**config.mk**
```make
export PLATFORM = ihp-sg13g2
export DESIGN_NAME = qpsk_frame_tx
export DESIGN_NICKNAME = d
export VERILOG_FILES = /design/src/rtl/qpsk_pkg.sv /design/src/rtl/scrambler_x7x4.sv /design/src/rtl/qpsk_frame_tx.sv
export SDC_FILE = /design/constraint.sdc
export NUM_CORES = 1
export LEC_CHECK = 0
export BUFFER_PORTS_ARGS = -buffer_cell sg13g2_buf_2
export CAP_MARGIN = 5
export CORE_ASPECT_RATIO = 1.2
export CORE_MARGIN = 20
export CORE_UTILIZATION = 43
export DETAILED_ROUTE_END_ITERATION = 8
export PLACE_DENSITY = 0.67
export SETUP_SLACK_MARGIN = 0.02
export SYNTH_ARGS = -nofsm -noshare
export SYNTH_HDL_FRONTEND = slang
export SYNTH_SLANG_ARGS = --single-unit
```
**constraint.sdc**
```tcl
create_clock -name clk -period 1.69 [get_ports clk]
set_input_delay 0.169 -clock clk [delete_from_list [all_inputs] [get_ports clk]]
set_output_delay 0.169 -clock clk [all_outputs]
set_load 0.02 [all_outputs]
```
**src/rtl/qpsk_pkg.sv**
```systemverilog
// Shared types and scrambler helpers for the QPSK frame transmitter.
package qpsk_pkg;

  typedef enum logic [1:0] {
    IDLE     = 2'd0,
    PREAMBLE = 2'd1,
    PAYLOAD  = 2'd2,
    GAP      = 2'd3
  } tx_state_t;

  localparam int unsigned SCR_W      = 7;
  localparam int unsigned SCR_TAP_HI = 6;
  localparam int unsigned SCR_TAP_LO = 3;

  // One LFSR step; the keystream bit for this step lands in bit 0 of the result.
  function automatic logic [SCR_W-1:0] scr_step(input logic [SCR_W-1:0] lfsr);
    return {lfsr[SCR_W-2:0], lfsr[SCR_TAP_HI] ^ lfsr[SCR_TAP_LO]};
  endfunction

endpackage

```
**src/rtl/scrambler_x7x4.sv**
```systemverilog
// Additive x^7+x^4+1 scrambler working on one dibit (I bit first, then Q bit).
module scrambler_x7x4
  import qpsk_pkg::*;
#(
  parameter logic [SCR_W-1:0] SEED = 7'h7F
) (
  input  logic       clk,
  input  logic       rst,
  input  logic       load,
  input  logic       adv,
  input  logic [1:0] din,
  output logic [1:0] dout_c
);

  logic [SCR_W-1:0] lfsr;
  logic [SCR_W-1:0] step1;
  logic [SCR_W-1:0] step2;

  assign step1  = scr_step(lfsr);
  assign step2  = scr_step(step1);
  assign dout_c = {din[1] ^ step1[0], din[0] ^ step2[0]};

  // LFSR: reseed at frame start, advance two steps per scrambled dibit.
  always_ff @(posedge clk or posedge rst) begin
    if (rst) begin
      lfsr <= SEED;
    end else if (load) begin
      lfsr <= SEED;
    end else if (adv) begin
      lfsr <= step2;
    end
  end

endmodule

```
**src/rtl/qpsk_frame_tx.sv**
```systemverilog
// Frames a byte stream into preamble + (scrambled) payload dibits + idle gap for the QPSK modulator.
module qpsk_frame_tx
  import qpsk_pkg::*;
#(
  parameter int unsigned      PREAMBLE_LEN = 16,
  parameter logic [31:0]      PREAMBLE     = 32'hCCCC_CCCC,
  parameter int unsigned      GAP_LEN      = 4,
  parameter bit               SCRAMBLE     = 1'b1,
  parameter logic [SCR_W-1:0] SCR_SEED     = 7'h7F
) (
  input  logic       clk,
  input  logic       rst,
  input  logic [7:0] in_data,
  input  logic       in_last,
  input  logic       in_valid,
  output logic       in_ready,
  output logic       out_i,
  output logic       out_q,
  output logic       out_valid,
  input  logic       out_ready,
  output logic       busy,
  output logic       underrun,
  output logic       frame_done
);

  localparam int unsigned PCNT_W = 5;
  localparam int unsigned GCNT_W = 8;

  tx_state_t state, state_d;

  logic [5:0]        sreg, sreg_d;
  logic [1:0]        rem, rem_d;
  logic              held_last, held_last_d;
  logic [PCNT_W-1:0] pcnt, pcnt_d;
  logic [GCNT_W-1:0] gcnt, gcnt_d;
  logic              ur_done, ur_done_d;
  logic              out_i_d, out_q_d, out_valid_d;
  logic              busy_d, underrun_d, frame_done_d;

  logic        hs;
  logic        accept;
  logic        pre_end;
  logic        last_done;
  logic        scr_load;
  logic        scr_adv;
  logic [1:0]  raw_dibit;
  logic [1:0]  scr_dibit;
  logic [1:0]  pay_dibit;
  logic [31:0] pre_sh_c;

  assign hs        = out_valid & out_ready;
  // A new byte is taken only when the output slot is empty or being emptied this cycle.
  assign in_ready  = (state == PAYLOAD) && (rem == 2'd0) && !held_last && (!out_valid || out_ready);
  assign accept    = in_ready & in_valid;
  assign pre_end   = (pcnt == PCNT_W'(PREAMBLE_LEN));
  assign last_done = (state == PAYLOAD) && hs && (rem == 2'd0) && held_last;
  assign pre_sh_c  = PREAMBLE << {pcnt, 1'b0};
  assign raw_dibit = accept ? in_data[7:6] : sreg[5:4];
  assign scr_load  = (state == IDLE) && in_valid;
  assign scr_adv   = accept || ((state == PAYLOAD) && hs && (rem != 2'd0));
  assign pay_dibit = SCRAMBLE ? scr_dibit : raw_dibit;

  scrambler_x7x4 #(
    .SEED(SCR_SEED)
  ) u_scr (
    .clk   (clk),
    .rst   (rst),
    .load  (scr_load),
    .adv   (scr_adv),
    .din   (raw_dibit),
    .dout_c(scr_dibit)
  );

  // State register.
  always_ff @(posedge clk or posedge rst) begin
    if (rst) begin
      state <= IDLE;
    end else begin
      state <= state_d;
    end
  end

  // Next-state logic.
  always_comb begin
    state_d = state;
    case (state)
      IDLE:               if (in_valid) state_d = qpsk_pkg::PREAMBLE;
      qpsk_pkg::PREAMBLE: if (hs && pre_end) state_d = PAYLOAD;
      PAYLOAD:            if (last_done) state_d = (GAP_LEN == 0) ? IDLE : GAP;
      GAP:                if (gcnt == GCNT_W'(GAP_LEN - 1)) state_d = IDLE;
      default:            state_d = IDLE;
    endcase
  end

  // Next values for the output register, byte shifter and counters.
  always_comb begin
    out_i_d      = out_i;
    out_q_d      = out_q;
    out_valid_d  = out_valid;
    sreg_d       = sreg;
    rem_d        = rem;
    held_last_d  = held_last;
    pcnt_d       = pcnt;
    gcnt_d       = gcnt;
    ur_done_d    = ur_done;
    underrun_d   = 1'b0;
    frame_done_d = 1'b0;
    busy_d       = (state_d != IDLE);
    case (state)
      IDLE: begin
        if (in_valid) begin
          {out_i_d, out_q_d} = pre_sh_c[31:30];
          out_valid_d        = 1'b1;
          pcnt_d             = PCNT_W'(1);
          rem_d              = 2'd0;
          held_last_d        = 1'b0;
          ur_done_d          = 1'b0;
        end
      end
      qpsk_pkg::PREAMBLE: begin
        if (hs) begin
          if (pre_end) begin
            out_valid_d = 1'b0;
            pcnt_d      = '0;
          end else begin
            {out_i_d, out_q_d} = pre_sh_c[31:30];
            pcnt_d             = pcnt + PCNT_W'(1);
          end
        end
      end
      PAYLOAD: begin
        if (accept) begin
          {out_i_d, out_q_d} = pay_dibit;
          out_valid_d        = 1'b1;
          sreg_d             = in_data[5:0];
          rem_d              = 2'd3;
          held_last_d        = in_last;
          ur_done_d          = 1'b0;
        end else if (hs && (rem != 2'd0)) begin
          {out_i_d, out_q_d} = pay_dibit;
          sreg_d             = {sreg[3:0], 2'b00};
          rem_d              = rem - 2'd1;
        end else if (hs) begin
          out_valid_d = 1'b0;
          if (held_last) begin
            frame_done_d = 1'b1;
            held_last_d  = 1'b0;
            gcnt_d       = '0;
          end
        end
        // Starved: flag once, then wait quietly until the next byte arrives.
        if (in_ready && !in_valid && !ur_done) begin
          underrun_d = 1'b1;
          ur_done_d  = 1'b1;
        end
      end
      GAP: begin
        gcnt_d = gcnt + GCNT_W'(1);
      end
      default: begin
        out_valid_d = 1'b0;
      end
    endcase
  end

  // Datapath and registered outputs.
  always_ff @(posedge clk or posedge rst) begin
    if (rst) begin
      out_i      <= 1'b0;
      out_q      <= 1'b0;
      out_valid  <= 1'b0;
      busy       <= 1'b0;
      underrun   <= 1'b0;
      frame_done <= 1'b0;
      sreg       <= '0;
      rem        <= '0;
      held_last  <= 1'b0;
      pcnt       <= '0;
      gcnt       <= '0;
      ur_done    <= 1'b0;
    end else begin
      out_i      <= out_i_d;
      out_q      <= out_q_d;
      out_valid  <= out_valid_d;
      busy       <= busy_d;
      underrun   <= underrun_d;
      frame_done <= frame_done_d;
      sreg       <= sreg_d;
      rem        <= rem_d;
      held_last  <= held_last_d;
      pcnt       <= pcnt_d;
      gcnt       <= gcnt_d;
      ur_done    <= ur_done_d;
    end
  end

endmodule

```
Yosys cells after proc, flatten, opt, wreduce, memory -nomap -nowiden

Index checks and enable logic that the tools add are counted.

Flip-flop bits (word level): 38
Logic and storage cells: 132

Shift operators: 1
Add/sub/neg operators: 3
Multiplexer cells: 55
Bitwise logic cells: 6
Reductions and logical operators: 36
Equality and inequality tests: 17

Operators by type and width:

| kind                                               | number |
|---|---|
| two-way mux 8 bit                                  | 4 |
| << shifter 32 x 6 -> 32 bit (first input constant) | 1 |
| two-way mux 1 bit                                  | 27 |
| two-way mux 2 bit                                  | 8 |
| != test 2 bit (second input constant)              | 8 |
| case mux 8 bit (2 select lines)                    | 1 |
| two-way mux 5 bit                                  | 3 |
| two-way mux 7 bit                                  | 2 |
| nonzero test 2 bit                                 | 7 |
| logical AND 1 bit                                  | 12 |
| two-way mux 6 bit                                  | 2 |
| case mux 5 bit (2 select lines)                    | 1 |
| AND reduction 5 bit                                | 2 |
| case mux 1 bit (3 select lines)                    | 3 |
| AND reduction 3 bit                                | 3 |
| adder 8 x 1 -> 8 bit (second input constant)       | 1 |
| == test 8 x 2 -> 1 bit (second input constant)     | 1 |
| case mux 2 bit (4 select lines)                    | 1 |
| != test 3 x 2 -> 1 bit (second input constant)     | 2 |
| != test 3 bit (second input constant)              | 2 |
| AND reduction 6 bit                                | 1 |
| adder 5 x 1 -> 5 bit (second input constant)       | 1 |
| == test 5 bit (second input constant)              | 1 |
| == test 2 bit (second input constant)              | 2 |
| 12 further kinds                                   | 22 |

Logic depth before layout (Yosys ltp)

Gate-level depths: netlist of run 1.

Depth after elaboration: 10
Depth in mapped cells: 8
Depth with buffers taken out: 5

Hierarchy

Synthesis of run 1 repeated with hierarchy kept, for this count alone.

Cells, all modules: 231
Area, all modules: 3,833.6 µm²

Modules (own cells, without submodules):

| module         | times used | cells each | area each (µm²) |
|---|---|---|---|
| qpsk_frame_tx  | 1          | 197        | 3,225.8 |
| scrambler_x7x4 | 1          | 34         | 607.8 |

Least setup slack after synthesis of run 1

OpenSTA, ideal clock, no wires.

Kind: reg-to-reg
Start point: register state[0]
End point: register out_i
Required time: 1,572 ps
Arrival: 1,210 ps
Path slack: 363 ps
Stages on the path, launching flop included: 8
Cell sequence: dfrbpq_1 buf_8 nand2b_2 buf_8 nor4_2 mux2_1 mux2_1 and3_1

Word-level cells in the longest chain between the ends: 10
Elaborated cells between the ends (all ways): 18
Classes of those cells: eq/ne: 6; mux: 4; bitwise: 2; reduce/logical: 6

RTL lines:

| item                            | line                                      | RTL |
|---|---|---|
| from (decl)                     | qpsk_frame_tx.sv:29                       | `tx_state_t state, state_d;` |
| from (signal assigned)          | qpsk_frame_tx.sv:79                       | `state <= state_d;` |
| == test 2 bit                   | qpsk_frame_tx.sv:53, qpsk_frame_tx.sv:109 |  |
| logical AND 1 bit (3 in series) | qpsk_frame_tx.sv:53                       | `assign in_ready = (state == PAYLOAD) && (rem == 2'd0) && !held_last && (!out_valid \|\| out_ready);` |
| bitwise AND 1 bit               | qpsk_frame_tx.sv:54                       | `assign accept = in_ready & in_valid;` |
| two-way mux 2 bit               | qpsk_frame_tx.sv:58                       | `assign raw_dibit = accept ? in_data[7:6] : sreg[5:4];` |
| bitwise XOR 1 bit               | scrambler_x7x4.sv:21                      | `assign dout_c = {din[1] ^ step1[0], din[0] ^ step2[0]};` |
| two-way mux 1 bit               | qpsk_frame_tx.sv:139                      | `end else if (hs && (rem != 2'd0)) begin` |
| two-way mux 1 bit               | qpsk_frame_tx.sv:132                      | `if (accept) begin` |
| case mux 1 bit (3 select lines) | qpsk_frame_tx.sv:109                      | `case (state)` |
| to (signal assigned)            | qpsk_frame_tx.sv:182                      | `out_i <= out_i_d;` |
| to (decl)                       | qpsk_frame_tx.sv:17                       | `output logic out_i,` |

Several ways; a longest one is shown, not always the timed one. The select of a mux whose other input is x is not followed.
A chain may end at the register's enable or synchronous reset.

Worst setup path after layout of run 1

Start point: register state[0]
End point: output port in_ready

Word-level cells in the longest chain between the ends: 4

RTL lines:

| item                            | line                | RTL |
|---|---|---|
| == test 2 bit                   | qpsk_frame_tx.sv:53 |  |
| logical AND 1 bit (3 in series) | qpsk_frame_tx.sv:53 |  |
| to (decl)                       | qpsk_frame_tx.sv:16 | `output logic in_ready,` |

Every way passes these cells.

==> results of run 1 <==
cells by family (layout without fill, tap and decap cells):
| logic type | after synthesis | after routing | synth area share, % |
|---|---|---|---|
| buffers and inverters | 20 | 58 | 4.82 |
| xor gates and xnor gates | 4 | 4 | 1.61 |
| DFF | 38 | 38 | 51.5 |
| and+or+nand+nor | 95 | 95 | 24.1 |
| AOI/OAI and AO/OA | 57 | 57 | 15.5 |
| muxes | 5 | 5 | 2.51 |
state kept, by name, indices dropped and copies added, names as in the netlist, 2 cells and up:
| register | count |
|---|---|
| gcnt | 8 |
| u_scr.lfsr | 7 |
| sreg | 6 |
| pcnt | 5 |
| rem | 2 |
| state | 2 |
critical path, delay by kind of cell, from the launching register on:
| kind | cells | cell delay, ps |
|---|---|---|
| AND/OR/NAND/NOR | 2 | 440 |
| flip-flops | 1 | 190 |
| buffers and inverters | 2 | 330 |
synth_stat cells (all sizes together), types with 3 or more instances:
cell    number  area [um2]
a21o         6        76.2
a21oi       19         172
a22oi        8        86.8
buf          9         114
dfrbpq      38        1860
inv         11        59.9
mux2         5        90.7
nand2       23         167
nand2b       8        78.0
nand3       12         109
nand4        5        54.4
nor2        17         127
nor2b        5        45.4
nor3         4        36.3
nor4         5        65.3
o21ai       23         209
or2          5        45.4
or4          3        43.5
xor2         4        58.1
routing by layer:
metal   vias to the layer above  track usage (%)  routed length, um
Metal1                      876                -                  -
Metal2                      702             12.2               3190
Metal3                       23             7.58               2510
Metal4                        0                0                102
Metal5                        -                0                  0
worst paths after layout:
kind                                       start                        end  cells after the start
setup / recovery              state[0]$_DFF_PP0_                   in_ready                      4
hold / removal                        in_data[2]        sreg[2]$_DFFE_PP0P_                      3
setup reg to reg           held_last$_DFFE_PP0P_  u_scr.lfsr[0]$_DFFE_PP1P_                      6
hold reg to reg              ur_done$_DFFE_PP0P_         underrun$_DFF_PP0_                      1
max in group asynchronous                    rst          out_i$_DFFE_PP0P_                      4
min in group asynchronous                    rst        sreg[3]$_DFFE_PP0P_                      2
area by class of cell:
type	instances	share of cell area (%)
repair buffers	36	7.64
clock inverters	2	0.276
flip-flops and latches	38	47.2
multi-input cells	161	40.0
clock buffers	9	3.31
inverters	11	1.52
stage by stage:
stage	power, mW	instance area [um2]	hold WS (ps)	std cells	setup slack, ps
2_1_floorplan	2.42	3610	238	219	363
3_3_place_gp	2.58	3800	254	246	399
3_5_place_dp	2.60	3800	258	246	362
4_1_cts	2.99	3940	106	257	330
5_1_grt	3.14	3940	101	257	229
6_report	2.97	3940	120	257	340
power breakdown:
part / internal, mW / switching, mW
clock network: 0.198 / 0.194
registers: 1.64 / 0.172
logic: 0.333 / 0.437
==> qor.csv, run 1 <==
stage,metric,value,unit
status,status,"finished, final reports clean",
floorplan,Die Width,124,um
synth,Yosys Warn Count,1,
detailed_routing,DRT Pass-1 Iters,4,
clock_network,Sink Count,38,
synth,Mapped Nets,232,
clock_network,clock latency on the worst-skew pair,220,ps
floorplan,row cnt,25,
finish,synth-to-layout area growth,9.09,%
floorplan,I/O Pins,20,
detailed_routing,DRT Wirelength,5800,um
floorplan,die area,17400,um2
synth,Yosys cell types,29,
detailed_routing,Initial DRC Count,54,
timing,RSZ-0062 raised after global routing,false,
timing,fin crit share,79.9,%
clock_network,cts repair resizes,0,
critical_path,CP max FO,6,
synth,post-synthesis register bit count,38,
critical_path,worst reg2reg setup slack,370,ps
global_route,vias in the first global route,1565,
pwr,Power Dens Cells,754,nW/um2
critical_path,Crit Path Category,register to output port,
floorplan,DIE HEIGHT,140,um
clock_network,postcts setup bufs,0,
timing,max-fanout violation count,0,
timing,setup violators final,0,
timing,setup TNS,0,ps
finish,most frequent cells in the layout,"dfrbpq_1 (38), nand2_1 (23), o21ai_1 (23), buf_2 (22), a21oi_1 (19)",
finish,# fillers,487,
timing,Layout Skew,3.56,ps
clock_network,CTS Buffer Depth,2,
critical_path,CP Launch Type,register,
clock_network,maximum level of the CTS H-tree,3,
global_route,largest net degree at the start of global routing,9,
clock_network,hold buffer count at cts,0,
floorplan,num tapcells,0,
synth,Syn Area/Cell,16.5,um2
hold_path,HP Class,input port to register,
floorplan,CORE AREA,7850,um2
clock_network,Root Buffer,buf_4,
clock_network,Clock transition at path regs,40,ps
synth,"Top FF cell, synth",dfrbpq_1,
timing,Final Hold Vio Count,0,
clock_network,cts bufs inserted,9,
finish,"commonest non-fill, non-tap cell in the layout",dfrbpq_1,
finish,final core occ,50.2,%
critical_path,crit path DAT,1180,ps
critical_path,CP required,1520,ps
global_route,first-pass GRT wire length,9240,um
detailed_routing,antenna-violating nets left,0,
timing,Slew HR,86.9,%
synth,mapped cell area,3610,um2
finish,nets,270,
global_route,GRT Total Usage,4.81,%
timing,f_max,741,MHz
synth,synthesized instance count,219,
placement,number of port buffers,19,
synth,part of the Yosys area used for sequential elements,51.5,%
timing,Slew Limit Fails,0,
detailed_routing,DRC,0,
timing,Worst-Margin Slew,328,ps
global_route,grt ovf,0,
detailed_routing,DR vias,1601,
placement,GP Congestion,0.505,
critical_path,worst path cell trace,"nand2b_2, buf_1, nor4_1, buf_2",
detailed_routing,drt via density,6.23,
timing,Final Critical Period,1350,ps
job,max-cap viol count,0,
floorplan,initial core utilization,46.0,%
placement,HPWL after detailed placement,4460,um
pwr,Pleak,254,nW
finish,antenna diode count,0,
finish,Multi-input gate area,1580,um2
clock_network,CTS tree,built,
finish,Reg area,1860,um2
finish,ratio of cells with drive above 1 in the final layout,13.2,%
critical_path,CP max stage delay,290,ps
pwr,worst ir drop on vdd,7.11,mV
global_route,antenna violations before repair,0,
critical_path,Crit. End Element,output port,
detailed_routing,WL/cell,22.6,um
critical_path,Crit-path slowest cell,nor4_1,
No activity file was read; power rests on OpenSTA's default activity.
==> run 2, diff against run 1 <==
==> constraint.sdc (replaced) <==
create_clock -name clk -period 1.3 [get_ports clk]
set_input_delay 0.13 -clock clk [delete_from_list [all_inputs] [get_ports clk]]
set_output_delay 0.13 -clock clk [all_outputs]
set_load 0.02 [all_outputs]
==> run 2 against run 1 <==
Net effect:
- via count up 5.6%
- critical path depth up 1
- sequential cell count unchanged
- sequential power up 31%
- critical endpoint is now out_i$_DFFE_PP0P_
- highest routed layer unchanged
- largest power group unchanged
- clock-buffer cell count unchanged
==> qor.csv, run 2 (synthesis gave the netlist of run 1 again) <==
stage,metric,value,unit,change
timing,Final Critical Period,1210,ps,
timing,f_max,829,MHz,
pwr,switch share,27.4,%,+0.39 points
detailed_routing,DRT Wirelength,6070,um,+4.7%
placement,HPWL after detailed placement,4640,um,+3.9%
pwr,Tot Pwr,3.95,mW,+33%
pwr,Power Dens Cells,969,nW/um2,+29%
floorplan,DIE HEIGHT,140,um,unchanged
finish,max reg flops,8,,unchanged
critical_path,Crit. End Element,register,,
finish,final core occ,52.0,%,+1.7 points
critical_path,Crit-path slowest cell,nor4_2,,
global_route,GRT Total Usage,5.09,%,+0.29 points
floorplan,Die Width,124,um,unchanged
critical_path,CP max stage delay,250,ps,-40 ps
finish,ratio of cells with drive above 1 in the final layout,14.7,%,+1.5 points
pwr,clock share of power,13.1,%,about the same
finish,antenna diode count,0,,unchanged
timing,Slew HR,90.7,%,+3.8 points
detailed_routing,antenna-violating nets left,0,,unchanged
floorplan,CORE AREA,7850,um2,unchanged
pwr,Comb pwr share,26.8,%,+0.9 points
timing,final setup margin,93.1,ps,-247 ps
finish,post-route design area,4080,um2,+3.5%
global_route,vias in the first global route,1791,,+14%
floorplan,initial core utilization,46.0,%,unchanged
critical_path,worst setup path startpoint,held_last$_DFFE_PP0P_,,
placement,placed insts,258,,+4.9%
placement,pre-CTS setup slack,115,ps,-247 ps
detailed_routing,drt via density,6.22,,-0.20%
critical_path,CP required,1410,ps,-110 ps
timing,setup violators final,0,,unchanged
critical_path,R2R depth,5,,-1
finish,# fillers,454,,-6.8%
critical_path,CP max FO,5,,-1
detailed_routing,DRT Pass-1 Iters,4,,unchanged
finish,most frequent cells in the layout,"dfrbpq_1 (36), buf_1 (27), nand2_1 (23), o21ai_1 (23), buf_2 (23)",,
finish,Largest regs,"gcnt (8), u_scr.lfsr (7), sreg (6)",,
finish,"commonest non-fill, non-tap cell in the layout",dfrbpq_1,,
timing,Layout Skew,6.19,ps,+2.63 ps
pwr,switching pwr,1.08,mW,+35%
timing,Worst-Margin Slew,232,ps,-96.1 ps
global_route,grt ovf,0,,unchanged
finish,largest reg by FF count,gcnt,,
clock_network,CTS tree,built,,
detailed_routing,DR vias,1691,,+5.6%
clock_network,Sink Count,38,,unchanged
timing,fin crit share,92.8,%,
status,status,"finished, final reports clean",,
detailed_routing,WL/cell,22.3,um,-1.1%
global_route,antenna violations before repair,0,,unchanged
hold_path,Hold Path Origin,in_data[2],,
placement,DP Area,3900,um2,+2.6%
floorplan,I/O Pins,20,,unchanged
critical_path,CP endpoint,out_i$_DFFE_PP0P_,,
critical_path,CP Launch Type,register,,
critical_path,worst path cell trace,"nand2b_1, nor4_2, mux2_1, mux2_1, and3_1",,
detailed_routing,DRC,0,,unchanged
pwr,Flop pwr share,60.1,%,-0.8 points
timing,RSZ-0062 raised after global routing,false,,
critical_path,reg2reg end,out_i$_DFFE_PP0P_,,
placement,GP Congestion,0.521,,+3.0%
clock_network,Clock transition at path regs,40,ps,about the same
job,max-cap viol count,0,,unchanged
clock_network,clock latency on the worst-skew pair,230,ps,about the same
timing,setup TNS,0,ps,unchanged
clock_network,cts bufs inserted,9,,unchanged
clock_network,hold buffer count at cts,0,,unchanged
floorplan,num tapcells,0,,unchanged
pwr,worst ir drop on vdd,6.82,mV,-4.1%
global_route,largest net degree at the start of global routing,9,,unchanged
clock_network,maximum level of the CTS H-tree,3,,unchanged
critical_path,reg2reg start,held_last$_DFFE_PP0P_,,
finish,Non-Filler Instances,272,,+5.8%
hold_path,HP Class,input port to register,,
placement,number of port buffers,19,,unchanged
critical_path,Most common cell on crit path,mux2_1,,
critical_path,worst reg2reg setup slack,90,ps,-280 ps
clock_network,CTS Buffer Depth,2,,unchanged
floorplan,die area,17400,um2,unchanged
critical_path,Crit Path Category,register to register,,
timing,max-fanout violation count,0,,unchanged
finish,nets,285,,+5.6%
critical_path,crit path DAT,1320,ps,+140 ps
clock_network,Root Buffer,buf_4,,
timing,hold_ws,60.9,ps,-58.9 ps
finish,synth-to-layout area growth,12.9,%,
global_route,first-pass GRT wire length,9820,um,+6.3%
detailed_routing,Initial DRC Count,79,,+46%
pwr,Pleak,253,nW,-0.67%
floorplan,row cnt,25,,unchanged
timing,Final Hold Vio Count,0,,unchanged
timing,Slew Limit Fails,0,,unchanged
pwr,P_int,2.87,mW,+32%
run 2: critical path, delay by kind of cell (launching register included):
| family | cells | cell delay, ps |
|---|---|---|
| multiplexers | 2 | 350 |
| flip-flops | 1 | 210 |
| AND/OR/NAND/NOR | 3 | 550 |
run 2: what timing repair did:
| item | CTS | global route |
|---|---|---|
| resized for setup | 3 | 1 |
| setup buffers | 0 | 3 |
| endpoints found under the setup margin | 1 | 1 |
| pin swaps | 0 | 1 |
run 2: how the worst min path moves through the flow:
stage	slack (ps)	end	depth (start not counted)
after CTS	50	sreg[2]$_DFFE_PP0P_	3
after global routing	50	sreg[2]$_DFFE_PP0P_	3
after floorplan	230	sreg[2]$_DFFE_PP0P_	2
final	60	sreg[2]$_DFFE_PP0P_	3
after global placement	250	underrun$_DFF_PP0_	1
after detailed placement	260	underrun$_DFF_PP0_	1
run 2: area by class of cell:
class / count / area (um2) / area share, %
sequential: 38 / 1870 / 45.7
multi-input combinational: 161 / 1590 / 39.0
timing repair buffer: 51 / 419 / 10.3
clock buffer: 9 / 131 / 3.20
inverter: 11 / 59.9 / 1.47
clock inverter: 2 / 10.9 / 0.267
run 2: routing by layer:
layer   GRT usage (%)  vias up  part of all wire, %  wire length, um
Metal5              0        -                    0                0
Metal4              0        0                  2.2              134
Metal3           8.19       25                   45             2720
Metal2           12.8      758                   53             3220
Metal1              -      908                    -                -
run 2: power groups by stage:
stage | Clock, mW | Combinational, mW | Sequential [mW]
after floorplan | 0 | 0.818 | 2.34
after global placement | 0 | 1.03 | 2.38
after detailed placement | 0 | 1.04 | 2.39
after CTS | 0.541 | 1.06 | 2.37
after global routing | 0.578 | 1.18 | 2.41
final | 0.519 | 1.06 | 2.37
